`src/rtl/spi_mem_arbiter_if.sv`:
```
// Bundles the fetch port, data port and spi_flash_controller side of spi_mem_arbiter.
// slave is the arbiter's view; master is the requesters plus the controller.
interface spi_mem_arbiter_if;
  logic        i_req_in;
  logic [15:0] i_addr_in;
  logic [15:0] i_data_out;
  logic        i_done_out;
  logic        d_req_in;
  logic        d_we_in;
  logic [15:0] d_addr_in;
  logic [7:0]  d_wdata_in;
  logic [7:0]  d_rdata_out;
  logic        d_done_out;
  logic [15:0] mem_addr_out;
  logic        mem_addr_valid_out;
  logic [1:0]  mem_type_out;
  logic [7:0]  mem_wdata_out;
  logic [15:0] mem_flash_data_in;
  logic [7:0]  mem_psram_data_in;
  logic        mem_busy_in;

  modport slave (
    input  i_req_in, i_addr_in, d_req_in, d_we_in, d_addr_in, d_wdata_in,
    input  mem_flash_data_in, mem_psram_data_in, mem_busy_in,
    output i_data_out, i_done_out, d_rdata_out, d_done_out,
    output mem_addr_out, mem_addr_valid_out, mem_type_out, mem_wdata_out
  );

  modport master (
    output i_req_in, i_addr_in, d_req_in, d_we_in, d_addr_in, d_wdata_in,
    output mem_flash_data_in, mem_psram_data_in, mem_busy_in,
    input  i_data_out, i_done_out, d_rdata_out, d_done_out,
    input  mem_addr_out, mem_addr_valid_out, mem_type_out, mem_wdata_out
  );
endinterface

```
`src/rtl/spi_mem_arbiter.sv`:
```
// Round-robin fetch/data arbiter feeding one spi_flash_controller issue port.
// Define SPI_ARB_FETCH_BUF_EN to add a single-entry fetch word buffer.
module spi_mem_arbiter (
  input logic             clk_in,
  input logic             reset_n_in,
  spi_mem_arbiter_if.slave bus
);

  localparam logic [2:0] StIdle     = 3'd0;
  localparam logic [2:0] StIssue    = 3'd1;
  localparam logic [2:0] StWaitBusy = 3'd2;
  localparam logic [2:0] StWaitDone = 3'd3;
  localparam logic [2:0] StRespond  = 3'd4;

  localparam logic [1:0] TypeImemRead  = 2'd0;
  localparam logic [1:0] TypeDmemRead  = 2'd1;
  localparam logic [1:0] TypeDmemWrite = 2'd2;

  localparam logic GrantFetch = 1'b0;
  localparam logic GrantData  = 1'b1;

  logic [2:0]  state_q, state_d;
  logic        grant_q, grant_d;
  logic        last_grant_q, last_grant_d;
  logic [15:0] addr_q, addr_d;
  logic [1:0]  type_q, type_d;
  logic [7:0]  wdata_q, wdata_d;
  logic [15:0] i_data_q, i_data_d;
  logic [7:0]  d_rdata_q, d_rdata_d;

  logic        fetch_sel, data_sel;
  logic        buf_hit;
  logic [15:0] buf_word;
  logic        buf_fill;

`ifdef SPI_ARB_FETCH_BUF_EN
  logic        buf_valid_q;
  logic [14:0] buf_tag_q;
  logic [15:0] buf_data_q;

  assign buf_hit  = buf_valid_q && (buf_tag_q == bus.i_addr_in[15:1]);
  assign buf_word = buf_data_q;

  // Never invalidated after reset: PSRAM writes cannot alias flash contents.
  always_ff @(posedge clk_in or negedge reset_n_in) begin
    if (!reset_n_in) begin
      buf_valid_q <= 1'b0;
      buf_tag_q   <= '0;
      buf_data_q  <= '0;
    end else if (buf_fill) begin
      buf_valid_q <= 1'b1;
      buf_tag_q   <= addr_q[15:1];
      buf_data_q  <= bus.mem_flash_data_in;
    end
  end
`else
  assign buf_hit  = 1'b0;
  assign buf_word = 16'h0000;
`endif

  // Ties go to the port that did not win last time.
  assign fetch_sel = bus.i_req_in && (!bus.d_req_in || (last_grant_q == GrantData));
  assign data_sel  = bus.d_req_in && !fetch_sel;

  always_comb begin
    state_d      = state_q;
    grant_d      = grant_q;
    last_grant_d = last_grant_q;
    addr_d       = addr_q;
    type_d       = type_q;
    wdata_d      = wdata_q;
    i_data_d     = i_data_q;
    d_rdata_d    = d_rdata_q;
    buf_fill     = 1'b0;

    case (state_q)
      StIdle: begin
        if (fetch_sel) begin
          grant_d = GrantFetch;
          if (buf_hit) begin
            i_data_d = buf_word;
            state_d  = StRespond;
          end else begin
            last_grant_d = GrantFetch;
            addr_d       = {bus.i_addr_in[15:1], 1'b0};
            type_d       = TypeImemRead;
            state_d      = StIssue;
          end
        end else if (data_sel) begin
          grant_d      = GrantData;
          last_grant_d = GrantData;
          addr_d       = bus.d_addr_in;
          if (bus.d_we_in) begin
            type_d  = TypeDmemWrite;
            wdata_d = bus.d_wdata_in;
          end else begin
            type_d = TypeDmemRead;
          end
          state_d = StIssue;
        end
      end
      StIssue: state_d = StWaitBusy;
      StWaitBusy: begin
        if (bus.mem_busy_in) state_d = StWaitDone;
      end
      StWaitDone: begin
        if (!bus.mem_busy_in) begin
          if (type_q == TypeImemRead) begin
            i_data_d = bus.mem_flash_data_in;
            buf_fill = 1'b1;
          end else if (type_q == TypeDmemRead) begin
            d_rdata_d = bus.mem_psram_data_in;
          end
          state_d = StRespond;
        end
      end
      StRespond: state_d = StIdle;
      default:   state_d = StIdle;
    endcase
  end

  always_ff @(posedge clk_in or negedge reset_n_in) begin
    if (!reset_n_in) begin
      state_q      <= StIdle;
      grant_q      <= GrantFetch;
      last_grant_q <= GrantData;
      addr_q       <= '0;
      type_q       <= TypeImemRead;
      wdata_q      <= '0;
      i_data_q     <= '0;
      d_rdata_q    <= '0;
    end else begin
      state_q      <= state_d;
      grant_q      <= grant_d;
      last_grant_q <= last_grant_d;
      addr_q       <= addr_d;
      type_q       <= type_d;
      wdata_q      <= wdata_d;
      i_data_q     <= i_data_d;
      d_rdata_q    <= d_rdata_d;
    end
  end

  assign bus.mem_addr_out       = addr_q;
  assign bus.mem_type_out       = type_q;
  assign bus.mem_wdata_out      = wdata_q;
  assign bus.mem_addr_valid_out = (state_q == StIssue);
  assign bus.i_data_out         = i_data_q;
  assign bus.d_rdata_out        = d_rdata_q;
  assign bus.i_done_out         = (state_q == StRespond) && (grant_q == GrantFetch);
  assign bus.d_done_out         = (state_q == StRespond) && (grant_q == GrantData);

endmodule

```
`src/flat_wrapper.sv`:
```
// flat-port wrapper written by rule: the top's interface ports become plain ports
module spi_mem_arbiter_flat 
  (clk_in, reset_n_in, bus_i_req_in, bus_i_addr_in, bus_d_req_in, bus_d_we_in, bus_d_addr_in, bus_d_wdata_in, bus_mem_flash_data_in, bus_mem_psram_data_in, bus_mem_busy_in, bus_i_data_out, bus_i_done_out, bus_d_rdata_out, bus_d_done_out, bus_mem_addr_out, bus_mem_addr_valid_out, bus_mem_type_out, bus_mem_wdata_out);
  spi_mem_arbiter_if bus_i ();
  input logic clk_in;
  input logic reset_n_in;
  input wire logic [$bits(bus_i.i_req_in)-1:0] bus_i_req_in;
  input wire logic [$bits(bus_i.i_addr_in)-1:0] bus_i_addr_in;
  input wire logic [$bits(bus_i.d_req_in)-1:0] bus_d_req_in;
  input wire logic [$bits(bus_i.d_we_in)-1:0] bus_d_we_in;
  input wire logic [$bits(bus_i.d_addr_in)-1:0] bus_d_addr_in;
  input wire logic [$bits(bus_i.d_wdata_in)-1:0] bus_d_wdata_in;
  input wire logic [$bits(bus_i.mem_flash_data_in)-1:0] bus_mem_flash_data_in;
  input wire logic [$bits(bus_i.mem_psram_data_in)-1:0] bus_mem_psram_data_in;
  input wire logic [$bits(bus_i.mem_busy_in)-1:0] bus_mem_busy_in;
  output wire logic [$bits(bus_i.i_data_out)-1:0] bus_i_data_out;
  output wire logic [$bits(bus_i.i_done_out)-1:0] bus_i_done_out;
  output wire logic [$bits(bus_i.d_rdata_out)-1:0] bus_d_rdata_out;
  output wire logic [$bits(bus_i.d_done_out)-1:0] bus_d_done_out;
  output wire logic [$bits(bus_i.mem_addr_out)-1:0] bus_mem_addr_out;
  output wire logic [$bits(bus_i.mem_addr_valid_out)-1:0] bus_mem_addr_valid_out;
  output wire logic [$bits(bus_i.mem_type_out)-1:0] bus_mem_type_out;
  output wire logic [$bits(bus_i.mem_wdata_out)-1:0] bus_mem_wdata_out;
  assign bus_i.i_req_in = bus_i_req_in;
  assign bus_i.i_addr_in = bus_i_addr_in;
  assign bus_i.d_req_in = bus_d_req_in;
  assign bus_i.d_we_in = bus_d_we_in;
  assign bus_i.d_addr_in = bus_d_addr_in;
  assign bus_i.d_wdata_in = bus_d_wdata_in;
  assign bus_i.mem_flash_data_in = bus_mem_flash_data_in;
  assign bus_i.mem_psram_data_in = bus_mem_psram_data_in;
  assign bus_i.mem_busy_in = bus_mem_busy_in;
  assign bus_i_data_out = bus_i.i_data_out;
  assign bus_i_done_out = bus_i.i_done_out;
  assign bus_d_rdata_out = bus_i.d_rdata_out;
  assign bus_d_done_out = bus_i.d_done_out;
  assign bus_mem_addr_out = bus_i.mem_addr_out;
  assign bus_mem_addr_valid_out = bus_i.mem_addr_valid_out;
  assign bus_mem_type_out = bus_i.mem_type_out;
  assign bus_mem_wdata_out = bus_i.mem_wdata_out;
  spi_mem_arbiter u_core (.clk_in(clk_in), .reset_n_in(reset_n_in), .bus(bus_i));
endmodule
```
`config.mk`:
```
export PLATFORM = asap7
export DESIGN_NAME = spi_mem_arbiter_flat
export DESIGN_NICKNAME = d
export VERILOG_FILES = /design/src/rtl/spi_mem_arbiter_if.sv /design/src/rtl/spi_mem_arbiter.sv /design/src/flat_wrapper.sv
export SDC_FILE = /design/constraint.sdc
export NUM_CORES = 1
export LEC_CHECK = 0
export ABC_AREA = 1
export BUFFER_PORTS_ARGS = -buffer_cell BUFx2_ASAP7_75t_R
export CAP_MARGIN = 20
export CORE_AREA = 3 3 12.9 13.1
export CORNER = TC
export CTS_BUF_LIST = BUFx4_ASAP7_75t_R
export CTS_CLUSTER_SIZE = 30
export DETAILED_ROUTE_END_ITERATION = 7
export DIE_AREA = 0 0 15.9 16.1
export MAX_ROUTING_LAYER = M5
export PLACE_DENSITY = 0.88
export SYNTH_ARGS = -nofsm -noshare
export SYNTH_HDL_FRONTEND = slang
export SYNTH_SLANG_ARGS = --single-unit
```
`constraint.sdc`:
```
# times in ps, capacitances in fF
create_clock -name clk_in -period 230 [get_ports clk_in]
set_input_delay 69 -clock clk_in [delete_from_list [all_inputs] [get_ports clk_in]]
set_output_delay 69 -clock clk_in [all_outputs]
set_load 2 [all_outputs]
```
==> results.py, run 1 <==
metrics = {
    "clock_network": {
        "cts_sinks": 55,
        "clk_latency_ps": 59,
        "cts-htree-levels": 2,
        "clock-root-buffer": "BUFx4",
        "cts_buffers": 5,
        "tritoncts": "built",
        "postCtsHoldBufs": 0,
        "cts_buffer_depth": 2,
        "cts.reportedPaths.clkPinSlew_ps": 31,
    },
    "timing": {
        "setup-tns-final_ps": -221,
        "worst_pin_slew_ps": 96.5,
        "final_max_slew_viol_count": 0,
        "fin_crit_sh_pct": 121,
        "max_freq_ghz": 3.60,
        "rsz0062_at_grt": "true",
        "finClkSkew_ps": 3.38,
        "finalHoldViolations": 0,
        "finalCriticalPeriod_ps": 278,
        "setup_viol": 36,
        "whs_ps": 13.6,
        "slew_headroom_pct": 69.8,
        "worst_slack_ps": -47.7,
    },
    "worst_hold_path": {
        "min_path_type": "input pin to async pin",
    },
    "route": {
        "final_antenna_net_count": 0,
        "drtIter0Drc": 69,
        "avgRoutedWirePerCell_um": 2.03,
        "first_pass_iters": 4,
        "route.m4.wl_um": 206,
        "vias": 3977,
        "routedLengthm2_um": 469,
        "viasPerCell": 5.74,
        "drc": 0,
        "routed_wl_um": 1400,
        "routed-wl-m3_um": 629,
    },
    "global_routing": {
        "grt_max_degree": 23,
        "grtUsageTotal_pct": 8.25,
        "grt_pass1_vias": 3916,
        "grt_pass1_wl_um": 2060,
        "overflow": 0,
    },
    "synthesis": {
        "synth_top_area_share_pct": 45.3,
        "synth_area_leaders": "DFFASRHQNx1 (45%), NOR2x1 (9.9%), NAND2x1 (8.5%)",
        "yosys.area.top_type": "DFFASRHQNx1",
        "yosysWarnings": 1,
        "syn-instance-count": 337,
        "synth_area_per_cell_sq_um": 0.137,
        "synth-seq-cells": 55,
        "ys_types": 25,
        "synth.yosys.seq_area_share_pct": 45.3,
        "synth.cell_area_sq_um": 46.0,
    },
    "critical_path": {
        "cp_top_family": "flip-flops",
        "end_kind": "output pin",
        "slowest_delay_ps": 72,
        "path_common_cell": "BUFx3",
        "path_buf_inv": 2,
        "crit_chain": "BUFx3 > AND4x1 > BUFx3",
        "r2r-end": "u_core.bus.i_data_out[3]$_DFFE_PN0P_",
        "critPathMaxFanout": 3,
        "reg2reg_from": "u_core.state_q[0]$_DFFE_PN0P_",
        "reg2reg_depth": 7,
        "slowest_stage": "DFFASRHQNx1",
        "startpoint_type": "flip-flop",
        "cp.arrival_ps": 209,
        "critical_path_class": "flip-flop to output pin",
        "r2r_slack_ps": -6,
        "worstPathRequired_ps": 161,
    },
    "status": {
        "status": "finished, violations left",
        "violations": "negative setup slack",
    },
    "flow_run": {
        "drv_cap": 0,
    },
    "final_layout": {
        "syn_to_final_growth_pct": 59.3,
        "nNetsFinal": 690,
        "area.sequential_sq_um": 20.8,
        "layout_common_cells": "BUFx3 (130), BUFx2 (68), DFFASRHQNx1 (55), TIEHIx1 (55), NOR2x1 (52)",
        "multiInputGateArea_sq_um": 22.1,
        "layout-drive-gt1-share_pct": 50.1,
        "nFillCells": 453,
        "final_common_cell": "BUFx3",
        "num_antenna_cells": 0,
    },
    "die": {
        "die_w_um": 15.9,
        "core_sq_um": 95.5,
        "row_count": 36,
        "ioPinCount": 123,
        "start_util_pct": 48.2,
        "die_h_um": 16.1,
        "die-area_sq_um": 256,
    },
    "power_and_ir_drop": {
        "power.density_nw_per_um2": 28900,
        "vdd_drop_max_v": 0.00971,
        "fin_total_pwr_w": 0.00212,
        "power_leakage_nw": 57.6,
    },
    "placed_design": {
        "gp_congestion": 0.565,
        "numPortBuffers": 121,
        "dp_hpwl_um": 1040,
    },
}
## Yosys cell counts
| cell | n |
|---|---|
| NAND3x1 | 9 |
| AOI21x1 | 25 |
| NAND3x2 | 1 |
| BUFx6f | 2 |
| AND4x1 | 3 |
| BUFx3 | 4 |
| TIEHIx1 | 1 |
| DFFASRHQNx1 | 55 |
| NOR2x2 | 1 |
| AO21x1 | 9 |
| AND2x2 | 15 |
| BUFx4f | 3 |
| NAND2x2 | 3 |
| NAND2x1 | 45 |
| INVx4 | 1 |
| OAI21x1 | 19 |
| NOR3x1 | 3 |
| AND3x1 | 16 |
| NOR2x1 | 52 |
| BUFx2 | 7 |
| INVx1 | 57 |
| NOR3x2 | 1 |
| INVx2 | 3 |
| AO31x2 | 1 |
| AOI22x1 | 1 |
## report_power, final
group	internal, W	switching, W
Combinational	0.000737	0.000699
Clock	0.0000456	0.0000922
Sequential	0.000481	0.0000673
## routing by layer
metal  GRT usage (%)  vias to the layer above  part of all wire, %
M1                 -                     1533                    -
M2              12.2                     2136                   33
M3              11.6                      257                   45
M4              4.59                       51                   15
M5              2.89                        0                  7.1
M6                 -                        0                    0
M7                 -                        -                    0
## stage by stage
stage	util, %	worst slack (ps)	area (sq um)	instances
after detailed placement	64.5	-13.2	61.7	601
after floorplan	-	-13.2	48.9	391
after global placement	64.5	-9.61	61.7	601
after global routing	76.8	-55.3	73.3	693
final	76.8	-47.7	73.3	693
after CTS	73.8	-49.8	70.5	673
## layout make-up
cell class	count	share of cell area, %
Inverter	61	4.25
Clock inverter	3	0.318
Timing Repair Buffer	236	29.7
Tap cell	72	2.86
Sequential cell	55	28.4
Multi-Input combinational cell	204	30.1
Timing Repair inverter	2	0.358
Clock buffer	5	0.696
Tie cell	55	3.28
## worst max path at each step
stage | from | endpoint | cells after the start
2_1_floorplan | u_core.state_q[2]$_DFFE_PN0P_ | u_core.bus.i_data_out[0]$_DFFE_PN0P_ | 6
3_3_place_gp | bus_i_req_in | u_core.bus.mem_wdata_out[6]$_DFFE_PN0P_ | 6
3_5_place_dp | bus_i_req_in | u_core.bus.mem_wdata_out[5]$_DFFE_PN0P_ | 6
4_1_cts | u_core.state_q[0]$_DFFE_PN0P_ | bus_i_done_out | 3
5_1_grt | u_core.state_q[0]$_DFFE_PN0P_ | bus_d_done_out | 3
6_report | u_core.state_q[0]$_DFFE_PN0P_ | bus_i_done_out | 3
## cells by family (layout without fill, tap and decap cells)
logic type	count (synthesis)	in the layout	synth area share, %
other	1	55	0.0950
buffers and inverters	77	307	9.25
DFF	55	55	45.3
AOI/OAI and AO/OA	55	55	13.7
and+or+nand+nor	149	149	31.7
## state kept, by name, summed over array words and instances, names as in the netlist
name,cells
u_core.last_grant_q,1
u_core.bus.mem_wdata_out,8
u_core.bus.mem_type_out,2
u_core.bus.i_data_out,16
u_core.state_q,3
u_core.bus.d_rdata_out,8
u_core.grant_q,1
u_core.bus.mem_addr_out,16
## repair_timing
item	CTS	global route
gates resized for setup	79	46
cloned	3	0
setup buffers	61	21
endpoints found under the setup margin	92	105
pin swaps	34	4
(Power assumes the default switching activity.)
==> run 2, diff against run 1 <==
--- a/config.mk
+++ b/config.mk
@@ -5,17 +5,16 @@
 export SDC_FILE = /design/constraint.sdc
 export NUM_CORES = 1
 export LEC_CHECK = 0
-export ABC_AREA = 1
 export BUFFER_PORTS_ARGS = -buffer_cell BUFx2_ASAP7_75t_R
 export CAP_MARGIN = 20
-export CORE_AREA = 3 3 12.9 13.1
+export CORE_AREA = 3 3 12.5 12.7
 export CORNER = TC
 export CTS_BUF_LIST = BUFx4_ASAP7_75t_R
 export CTS_CLUSTER_SIZE = 30
 export DETAILED_ROUTE_END_ITERATION = 7
-export DIE_AREA = 0 0 15.9 16.1
+export DIE_AREA = 0 0 15.5 15.7
 export MAX_ROUTING_LAYER = M5
-export PLACE_DENSITY = 0.88
+export PLACE_DENSITY = 0.86
 export SYNTH_ARGS = -nofsm -noshare
 export SYNTH_HDL_FRONTEND = slang
 export SYNTH_SLANG_ARGS = --single-unit
==> run 2 against run 1 <==
Effect of this change:
- critical path depth up 2
- total power down 16%
- die area down 4.9%
- the flow still finishes with violations (negative setup slack)
- worst setup slack worse by 11 ps
- sequential share of layout area up 4.2 points
- non-clock buffer count down 13
- final cell count down 13%
- largest cell class is now flip-flops and latches
- flip-flop and latch count unchanged
- routed wire length down 8.8%
==> results.py, run 2 <==
metrics = {
    "clock_network": {
        "tritoncts": "built",
        "cts.reportedPaths.clkPinSlew_ps": 30,
        "cts_sinks": 55,
        "cts_buffer_depth": 2,
        "clk_latency_ps": 58,
        "cts_buffers": 5,
        "clock-root-buffer": "BUFx4",
        "postCtsHoldBufs": 0,
        "cts-htree-levels": 2,
    },
    "final_layout": {
        "fin_area_sq_um": 63.9,
        "nNetsFinal": 603,
        "num_antenna_cells": 0,
        "layout-drive-gt1-share_pct": 54.5,
        "syn_to_final_growth_pct": 59.4,
        "final_common_cell": "BUFx3",
        "layout_common_cells": "BUFx3 (138), BUFx2 (68), DFFASRHQNx1 (55), TIEHIx1 (55), INVx1 (54)",
    },
    "critical_path": {
        "startpoint_type": "flip-flop",
        "slowest_stage": "DFFASRHQNx1",
        "path_common_cell": "BUFx3",
        "worstPathRequired_ps": 161,
        "slowest_delay_ps": 65,
        "critical_path_class": "flip-flop to output pin",
        "cp_top_family": "flip-flops",
        "end_kind": "output pin",
        "path_buf_inv": 3,
        "crit_chain": "BUFx3 > NAND2x1 > OR3x1 > INVx1 > BUFx3",
        "critPathMaxFanout": 4,
        "cp.arrival_ps": 219,
    },
    "synthesis": {
        "syn-instance-count": 266,
        "yosys.area.top_type": "DFFASRHQNx1",
        "synthAdderAreaFrac_pct": 0,
        "synthArstFlopShare_pct": 100,
        "synthSimpleGateAreaFrac_pct": 14.0,
        "ys_types": 24,
        "synth_top_area_share_pct": 52.0,
        "synth_comb_area_leader": "compound AO/OA/AOI/OAI gates",
        "synth.yosys.seq_area_share_pct": 52.0,
        "synth_area_leaders": "DFFASRHQNx1 (52%), OA21x2 (8.4%), NAND2x1 (7.4%)",
        "synth-seq-cells": 55,
        "synth_area_per_cell_sq_um": 0.151,
        "yosysWarnings": 1,
        "synth-compound-area-share_pct": 22.4,
        "synth-xor-area-share_pct": 0,
        "yosysMostFrequentCell": "INVx1",
        "synth_top_flop_cell": "DFFASRHQNx1",
        "synth_commonest_cells": "INVx1 (57), DFFASRHQNx1 (55), NAND2x1 (34)",
        "synth.cell_area_sq_um": 40.1,
    },
    "route": {
        "avgRoutedWirePerCell_um": 2.12,
        "routedLengthm2_um": 421,
        "viasPerCell": 5.77,
        "vias": 3486,
        "routed_wl_um": 1280,
        "drtIter0Drc": 49,
        "first_pass_iters": 4,
        "route.m4.wl_um": 183,
        "drc": 0,
        "routed-wl-m3_um": 584,
        "final_antenna_net_count": 0,
    },
    "timing": {
        "finalHoldViolations": 0,
        "worst_slack_ps": -58.3,
        "setup_viol": 65,
        "slew_headroom_pct": 70.5,
        "setup-tns-final_ps": -1217,
        "finClkSkew_ps": 3.26,
        "rsz0062_at_grt": "true",
        "max_freq_ghz": 3.47,
        "fin_crit_sh_pct": 125,
        "worst_pin_slew_ps": 94.4,
        "final_max_slew_viol_count": 0,
        "finalCriticalPeriod_ps": 288,
    },
    "status": {
        "status": "finished, violations left",
        "violations": "negative setup slack",
    },
    "global_routing": {
        "grt_max_degree": 25,
        "grt_pass1_wl_um": 1830,
        "overflow": 0,
        "grtUsageTotal_pct": 7.63,
        "grt_pass1_vias": 3376,
    },
    "die": {
        "ioPinCount": 123,
        "start_util_pct": 44.9,
        "die-area_sq_um": 243,
        "row_count": 35,
        "core_sq_um": 89.3,
        "die_w_um": 15.5,
        "die_h_um": 15.7,
    },
    "power_and_ir_drop": {
        "power.density_nw_per_um2": 27900,
        "fin_total_pwr_w": 0.00178,
        "power_leakage_nw": 51.6,
        "vdd_drop_max_v": 0.00883,
    },
    "placed_design": {
        "placed_area_sq_um": 54.4,
        "dp_hpwl_um": 928,
        "gp_congestion": 0.540,
        "numPortBuffers": 121,
    },
    "flow_run": {
        "drv_cap": 0,
    },
    "worst_hold_path": {
        "min_path_type": "input pin to async pin",
    },
}
==> run 2: cell count changes after synthesis, sizes merged, moves of 7 or more <==
cell | previous run | this run
AOI211 | 0 | 15
OA21 | 0 | 33
AO21 | 9 | 2
NAND3 | 10 | 1
OAI21 | 19 | 1
NOR2 | 53 | 1
NAND2 | 48 | 34
AND2 | 15 | 3
==> run 2: cell type report <==
cell class	instances	area, sq um
Tie cell	55	2.41
Timing Repair Buffer	223	19.5
Clock buffer	5	0.510
Clock inverter	3	0.233
Sequential cell	55	20.8
Multi-Input combinational cell	136	15.8
Tap cell	70	2.04
Fill cell	409	25.4
Inverter	57	2.54
==> run 2: logic make-up after synthesis <==
| group | count (synthesis) |
|---|---|
| compound gates | 74 |
| buf+inv | 74 |
| flops | 55 |
| other cells | 1 |
| simple gates | 62 |
==> run 2: what timing repair did <==
action	in CTS	in global routing
gates cloned	3	1
endpoints found under the setup margin	99	105
setup buffers	52	19
gates resized for setup	37	44
pin swaps	4	3
==> run 2: routing by layer <==
| metal | share of wire (%) | vias to the layer above | GRT usage (%) |
|---|---|---|---|
| M3 | 46 | 254 | 10.9 |
| M1 | - | 1323 | - |
| M4 | 14 | 73 | 3.47 |
| M6 | 0 | 0 | - |
| M5 | 7.1 | 0 | 2.55 |
| M2 | 33 | 1836 | 11.9 |
| M7 | 0 | - | - |
==> run 2: metrics by stage <==
stage                     std cells  setup slack (ps)  hold slack (ps)  utilization [%]
final                           604             -58.3             16.4             71.6
after global routing            604             -62.9             16.8             71.6
after CTS                       584             -57.2             17.7             68.0
after detailed placement        521             -18.7             58.1             60.9
after global placement          521             -16.2             57.8             60.9
after floorplan                 320             -21.2             42.3                -
==> run 2: where the power goes <==
group	internal (W)	switching, W	total [W]
logic	0.000622	0.000459	0.00108
registers	0.000484	0.0000804	0.000565
clock network	0.0000456	0.0000916	0.000137
total	0.00115	0.000631	0.00178
==> run 2: worst paths after layout <==
check	from	to	slack, ps	cells after the start
worst max-delay path	u_core.state_q[1]$_DFFE_PN0P_	bus_d_done_out	-58	5
worst min-delay path	reset_n_in	u_core.bus.d_rdata_out[1]$_DFFE_PN0P_	16	1
max in group asynchronous	reset_n_in	u_core.bus.mem_addr_out[6]$_DFFE_PN0P_	136	2
worst max register to register	u_core.state_q[0]$_DFFE_PN0P_	u_core.bus.mem_addr_out[7]$_DFFE_PN0P_	-34	7
worst min register to register	u_core.grant_q$_DFFE_PN0P_	u_core.grant_q$_DFFE_PN0P_	61	1
min in group clk_in	bus_d_addr_in[0]	u_core.bus.mem_addr_out[0]$_DFFE_PN0P_	26	3
==> run 3, diff against run 2 <==
--- a/config.mk
+++ b/config.mk
@@ -7,14 +7,14 @@
 export LEC_CHECK = 0
 export BUFFER_PORTS_ARGS = -buffer_cell BUFx2_ASAP7_75t_R
 export CAP_MARGIN = 20
-export CORE_AREA = 3 3 12.5 12.7
+export CORE_AREA = 3 3 11.7 11.9
 export CORNER = TC
 export CTS_BUF_LIST = BUFx4_ASAP7_75t_R
 export CTS_CLUSTER_SIZE = 30
 export DETAILED_ROUTE_END_ITERATION = 7
-export DIE_AREA = 0 0 15.5 15.7
+export DIE_AREA = 0 0 14.7 14.9
 export MAX_ROUTING_LAYER = M5
-export PLACE_DENSITY = 0.86
+export PLACE_DENSITY = 0.95
 export SYNTH_ARGS = -nofsm -noshare
 export SYNTH_HDL_FRONTEND = slang
 export SYNTH_SLANG_ARGS = --single-unit
==> constraint.sdc (replaced) <==
# times in ps, capacitances in fF
create_clock -name clk_in -period 340 [get_ports clk_in]
set_input_delay 102 -clock clk_in [delete_from_list [all_inputs] [get_ports clk_in]]
set_output_delay 102 -clock clk_in [all_outputs]
set_load 2 [all_outputs]
==> run 3 against run 2 <==
Effect of this change:
- the run now ends clean
- clock-buffer cell count unchanged
- flip-flop and latch count is the same
- critical path depth down 1
- non-clock buffer count fell by 90
- clock skew up 0.59 ps
- core utilization is 0.33 points lower
- critical path type unchanged
- largest cell class unchanged
==> results.py, run 3 (same netlist as run 2, synthesis figures left out) <==
metrics = {
    "critical_path": {
        "worstPathRequired_ps": 238,
        "end_kind": "output pin",
        "reg2reg_from": "u_core.state_q[1]$_DFFE_PN0P_",
        "reg2reg_depth": 5,
        "critical_path_class": "flip-flop to output pin",
        "r2r-end": "u_core.bus.i_data_out[14]$_DFFE_PN0P_",
        "startpoint_type": "flip-flop",
        "cp.arrival_ps": 228,
        "critPathMaxFanout": 8,
        "r2r_slack_ps": 42,
        "crit_start": "u_core.state_q[1]$_DFFE_PN0P_",
        "crit_end": "bus_d_done_out",
    },
    "global_routing": {
        "grtUsageTotal_pct": 7.28,
        "overflow": 0,
        "grt_max_degree": 33,
        "grt_pass1_vias": 2830,
        "grt_pass1_wl_um": 1560,
    },
    "placed_design": {
        "gp_congestion": 0.545,
        "dp_slack_ps": 22.6,
        "numPortBuffers": 121,
        "placed_area_sq_um": 52.0,
        "dp_cells": 498,
        "dp_hpwl_um": 887,
    },
    "timing": {
        "setup-tns-final_ps": 0,
        "final_max_slew_viol_count": 0,
        "rsz0062_at_grt": "false",
        "worst_slack_ps": 10.1,
        "finalHoldViolations": 0,
        "worst_pin_slew_ps": 136,
        "setup_viol": 0,
        "max_freq_ghz": 3.03,
        "fin_crit_sh_pct": 97.0,
        "finClkSkew_ps": 3.85,
        "slew_headroom_pct": 57.4,
        "finalCriticalPeriod_ps": 330,
    },
    "final_layout": {
        "fin_area_sq_um": 53.2,
        "layout-drive-gt1-share_pct": 40.3,
        "final_common_cell": "BUFx2",
        "layout_common_cells": "BUFx2 (121), INVx1 (57), DFFASRHQNx1 (55), TIEHIx1 (55), NAND2x1 (34)",
        "nNetsFinal": 513,
        "syn_to_final_growth_pct": 32.7,
        "num_antenna_cells": 0,
        "final_cells": 508,
        "nFillCells": 406,
    },
    "route": {
        "vias": 2940,
        "routed_wl_um": 1040,
        "final_antenna_net_count": 0,
        "first_pass_iters": 3,
        "drtIter0Drc": 49,
        "viasPerCell": 5.79,
        "avgRoutedWirePerCell_um": 2.04,
        "drc": 0,
    },
    "clock_network": {
        "clock-root-buffer": "BUFx4",
        "cts_buffer_depth": 2,
        "postCtsHoldBufs": 0,
        "cts_buffers": 5,
        "tritoncts": "built",
        "cts.reportedPaths.clkPinSlew_ps": 30,
        "cts-htree-levels": 2,
        "cts_setup_buffers": 0,
        "post_cts_resized": 0,
        "cts_sinks": 55,
        "clk_latency_ps": 59,
    },
    "die": {
        "die_h_um": 14.9,
        "die_w_um": 14.7,
        "start_util_pct": 53.7,
        "row_count": 32,
        "ioPinCount": 123,
        "core_sq_um": 74.6,
        "die-area_sq_um": 219,
    },
    "flow_run": {
        "drv_cap": 0,
    },
    "power_and_ir_drop": {
        "power.density_nw_per_um2": 17700,
        "p_int_w": 0.000580,
        "switching_share_pct": 38.2,
        "vdd_drop_max_v": 0.00394,
        "seqPwrFrac_pct": 42.6,
        "power_leakage_nw": 34.6,
        "p_comb_share_pct": 47.2,
        "power.net_switching_w": 0.000359,
        "clkPwrFrac_pct": 10.2,
    },
    "worst_hold_path": {
        "min_path_type": "input pin to async pin",
    },
    "status": {
        "status": "complete, no violations",
    },
}
-- run 3: cell types whose count changed in the layout (fill, tap and decap cells not counted), moves of 3 or more --
cell     change
BUFx6f      -13
INVx1        +3
BUFx2       +53
INVx2        -3
BUFx3      -128
NAND2x1     +18
NAND2x2     -18
-- run 3: worst min-delay path by stage --
| stage | depth (start not counted) | endpoint | startpoint |
|---|---|---|---|
| after detailed placement | 1 | u_core.bus.mem_addr_out[5]$_DFFE_PN0P_ | u_core.bus.mem_addr_out[5]$_DFFE_PN0P_ |
| final | 1 | u_core.bus.d_rdata_out[7]$_DFFE_PN0P_ | reset_n_in |
| after global placement | 1 | u_core.bus.mem_addr_out[8]$_DFFE_PN0P_ | u_core.bus.mem_addr_out[8]$_DFFE_PN0P_ |
| after CTS | 1 | u_core.bus.d_rdata_out[2]$_DFFE_PN0P_ | reset_n_in |
| after floorplan | 1 | u_core.bus.mem_addr_out[0]$_DFFE_PN0P_ | u_core.bus.mem_addr_out[0]$_DFFE_PN0P_ |
| after global routing | 1 | u_core.bus.d_rdata_out[7]$_DFFE_PN0P_ | reset_n_in |
-- run 3: layer usage --
metal | wire, um | track usage [%] | part of all wire (%) | vias to the layer above
M4 | 178 | 4.44 | 17 | 71
M5 | 98 | 3.04 | 9.5 | 0
M7 | 0 | - | 0 | -
M2 | 347 | 11.2 | 33 | 1502
M3 | 412 | 9.25 | 40 | 225
M6 | 0 | - | 0 | 0
M1 | - | - | - | 1142
-- run 3: final cells by class --
cell class | instances | area (sq um) | area share (%)
well taps | 64 | 1.87 | 3.51
inverters | 57 | 2.49 | 4.69
repair buffers | 133 | 9.99 | 18.8
tie cells | 55 | 2.41 | 4.52
clock buffers | 5 | 0.510 | 0.960
multi-input cells | 136 | 14.6 | 27.4
flip-flops and latches | 55 | 20.8 | 39.2
clock inverters | 3 | 0.481 | 0.905
-- run 3: worst max-delay path, stage by stage (launching register included) --
cell	delay [ps]
DFFASRHQNx1	89
NAND2x1	18
OR3x1	31
INVx1	9
BUFx2	21
-- run 3: power groups by stage --
stage	clock network, W	logic (W)	registers (W)
3_3_place_gp	0	0.000440	0.000406
6_report	0.0000955	0.000443	0.000400
4_1_cts	0.0000967	0.000448	0.000402
2_1_floorplan	0	0.000321	0.000396
3_5_place_dp	0	0.000447	0.000408
5_1_grt	0.000102	0.000472	0.000405
-- run 3: stage by stage --
| step | hold WS [ps] | power (W) | utilization [%] |
|---|---|---|---|
| after floorplan | 56.1 | 0.000717 | - |
| after global placement | 57.5 | 0.000846 | 69.7 |
| after detailed placement | 58.1 | 0.000855 | 69.7 |
| after CTS | 43.3 | 0.000946 | 71.0 |
| after global routing | 42.9 | 0.000979 | 71.2 |
| final | 44.0 | 0.000939 | 71.2 |
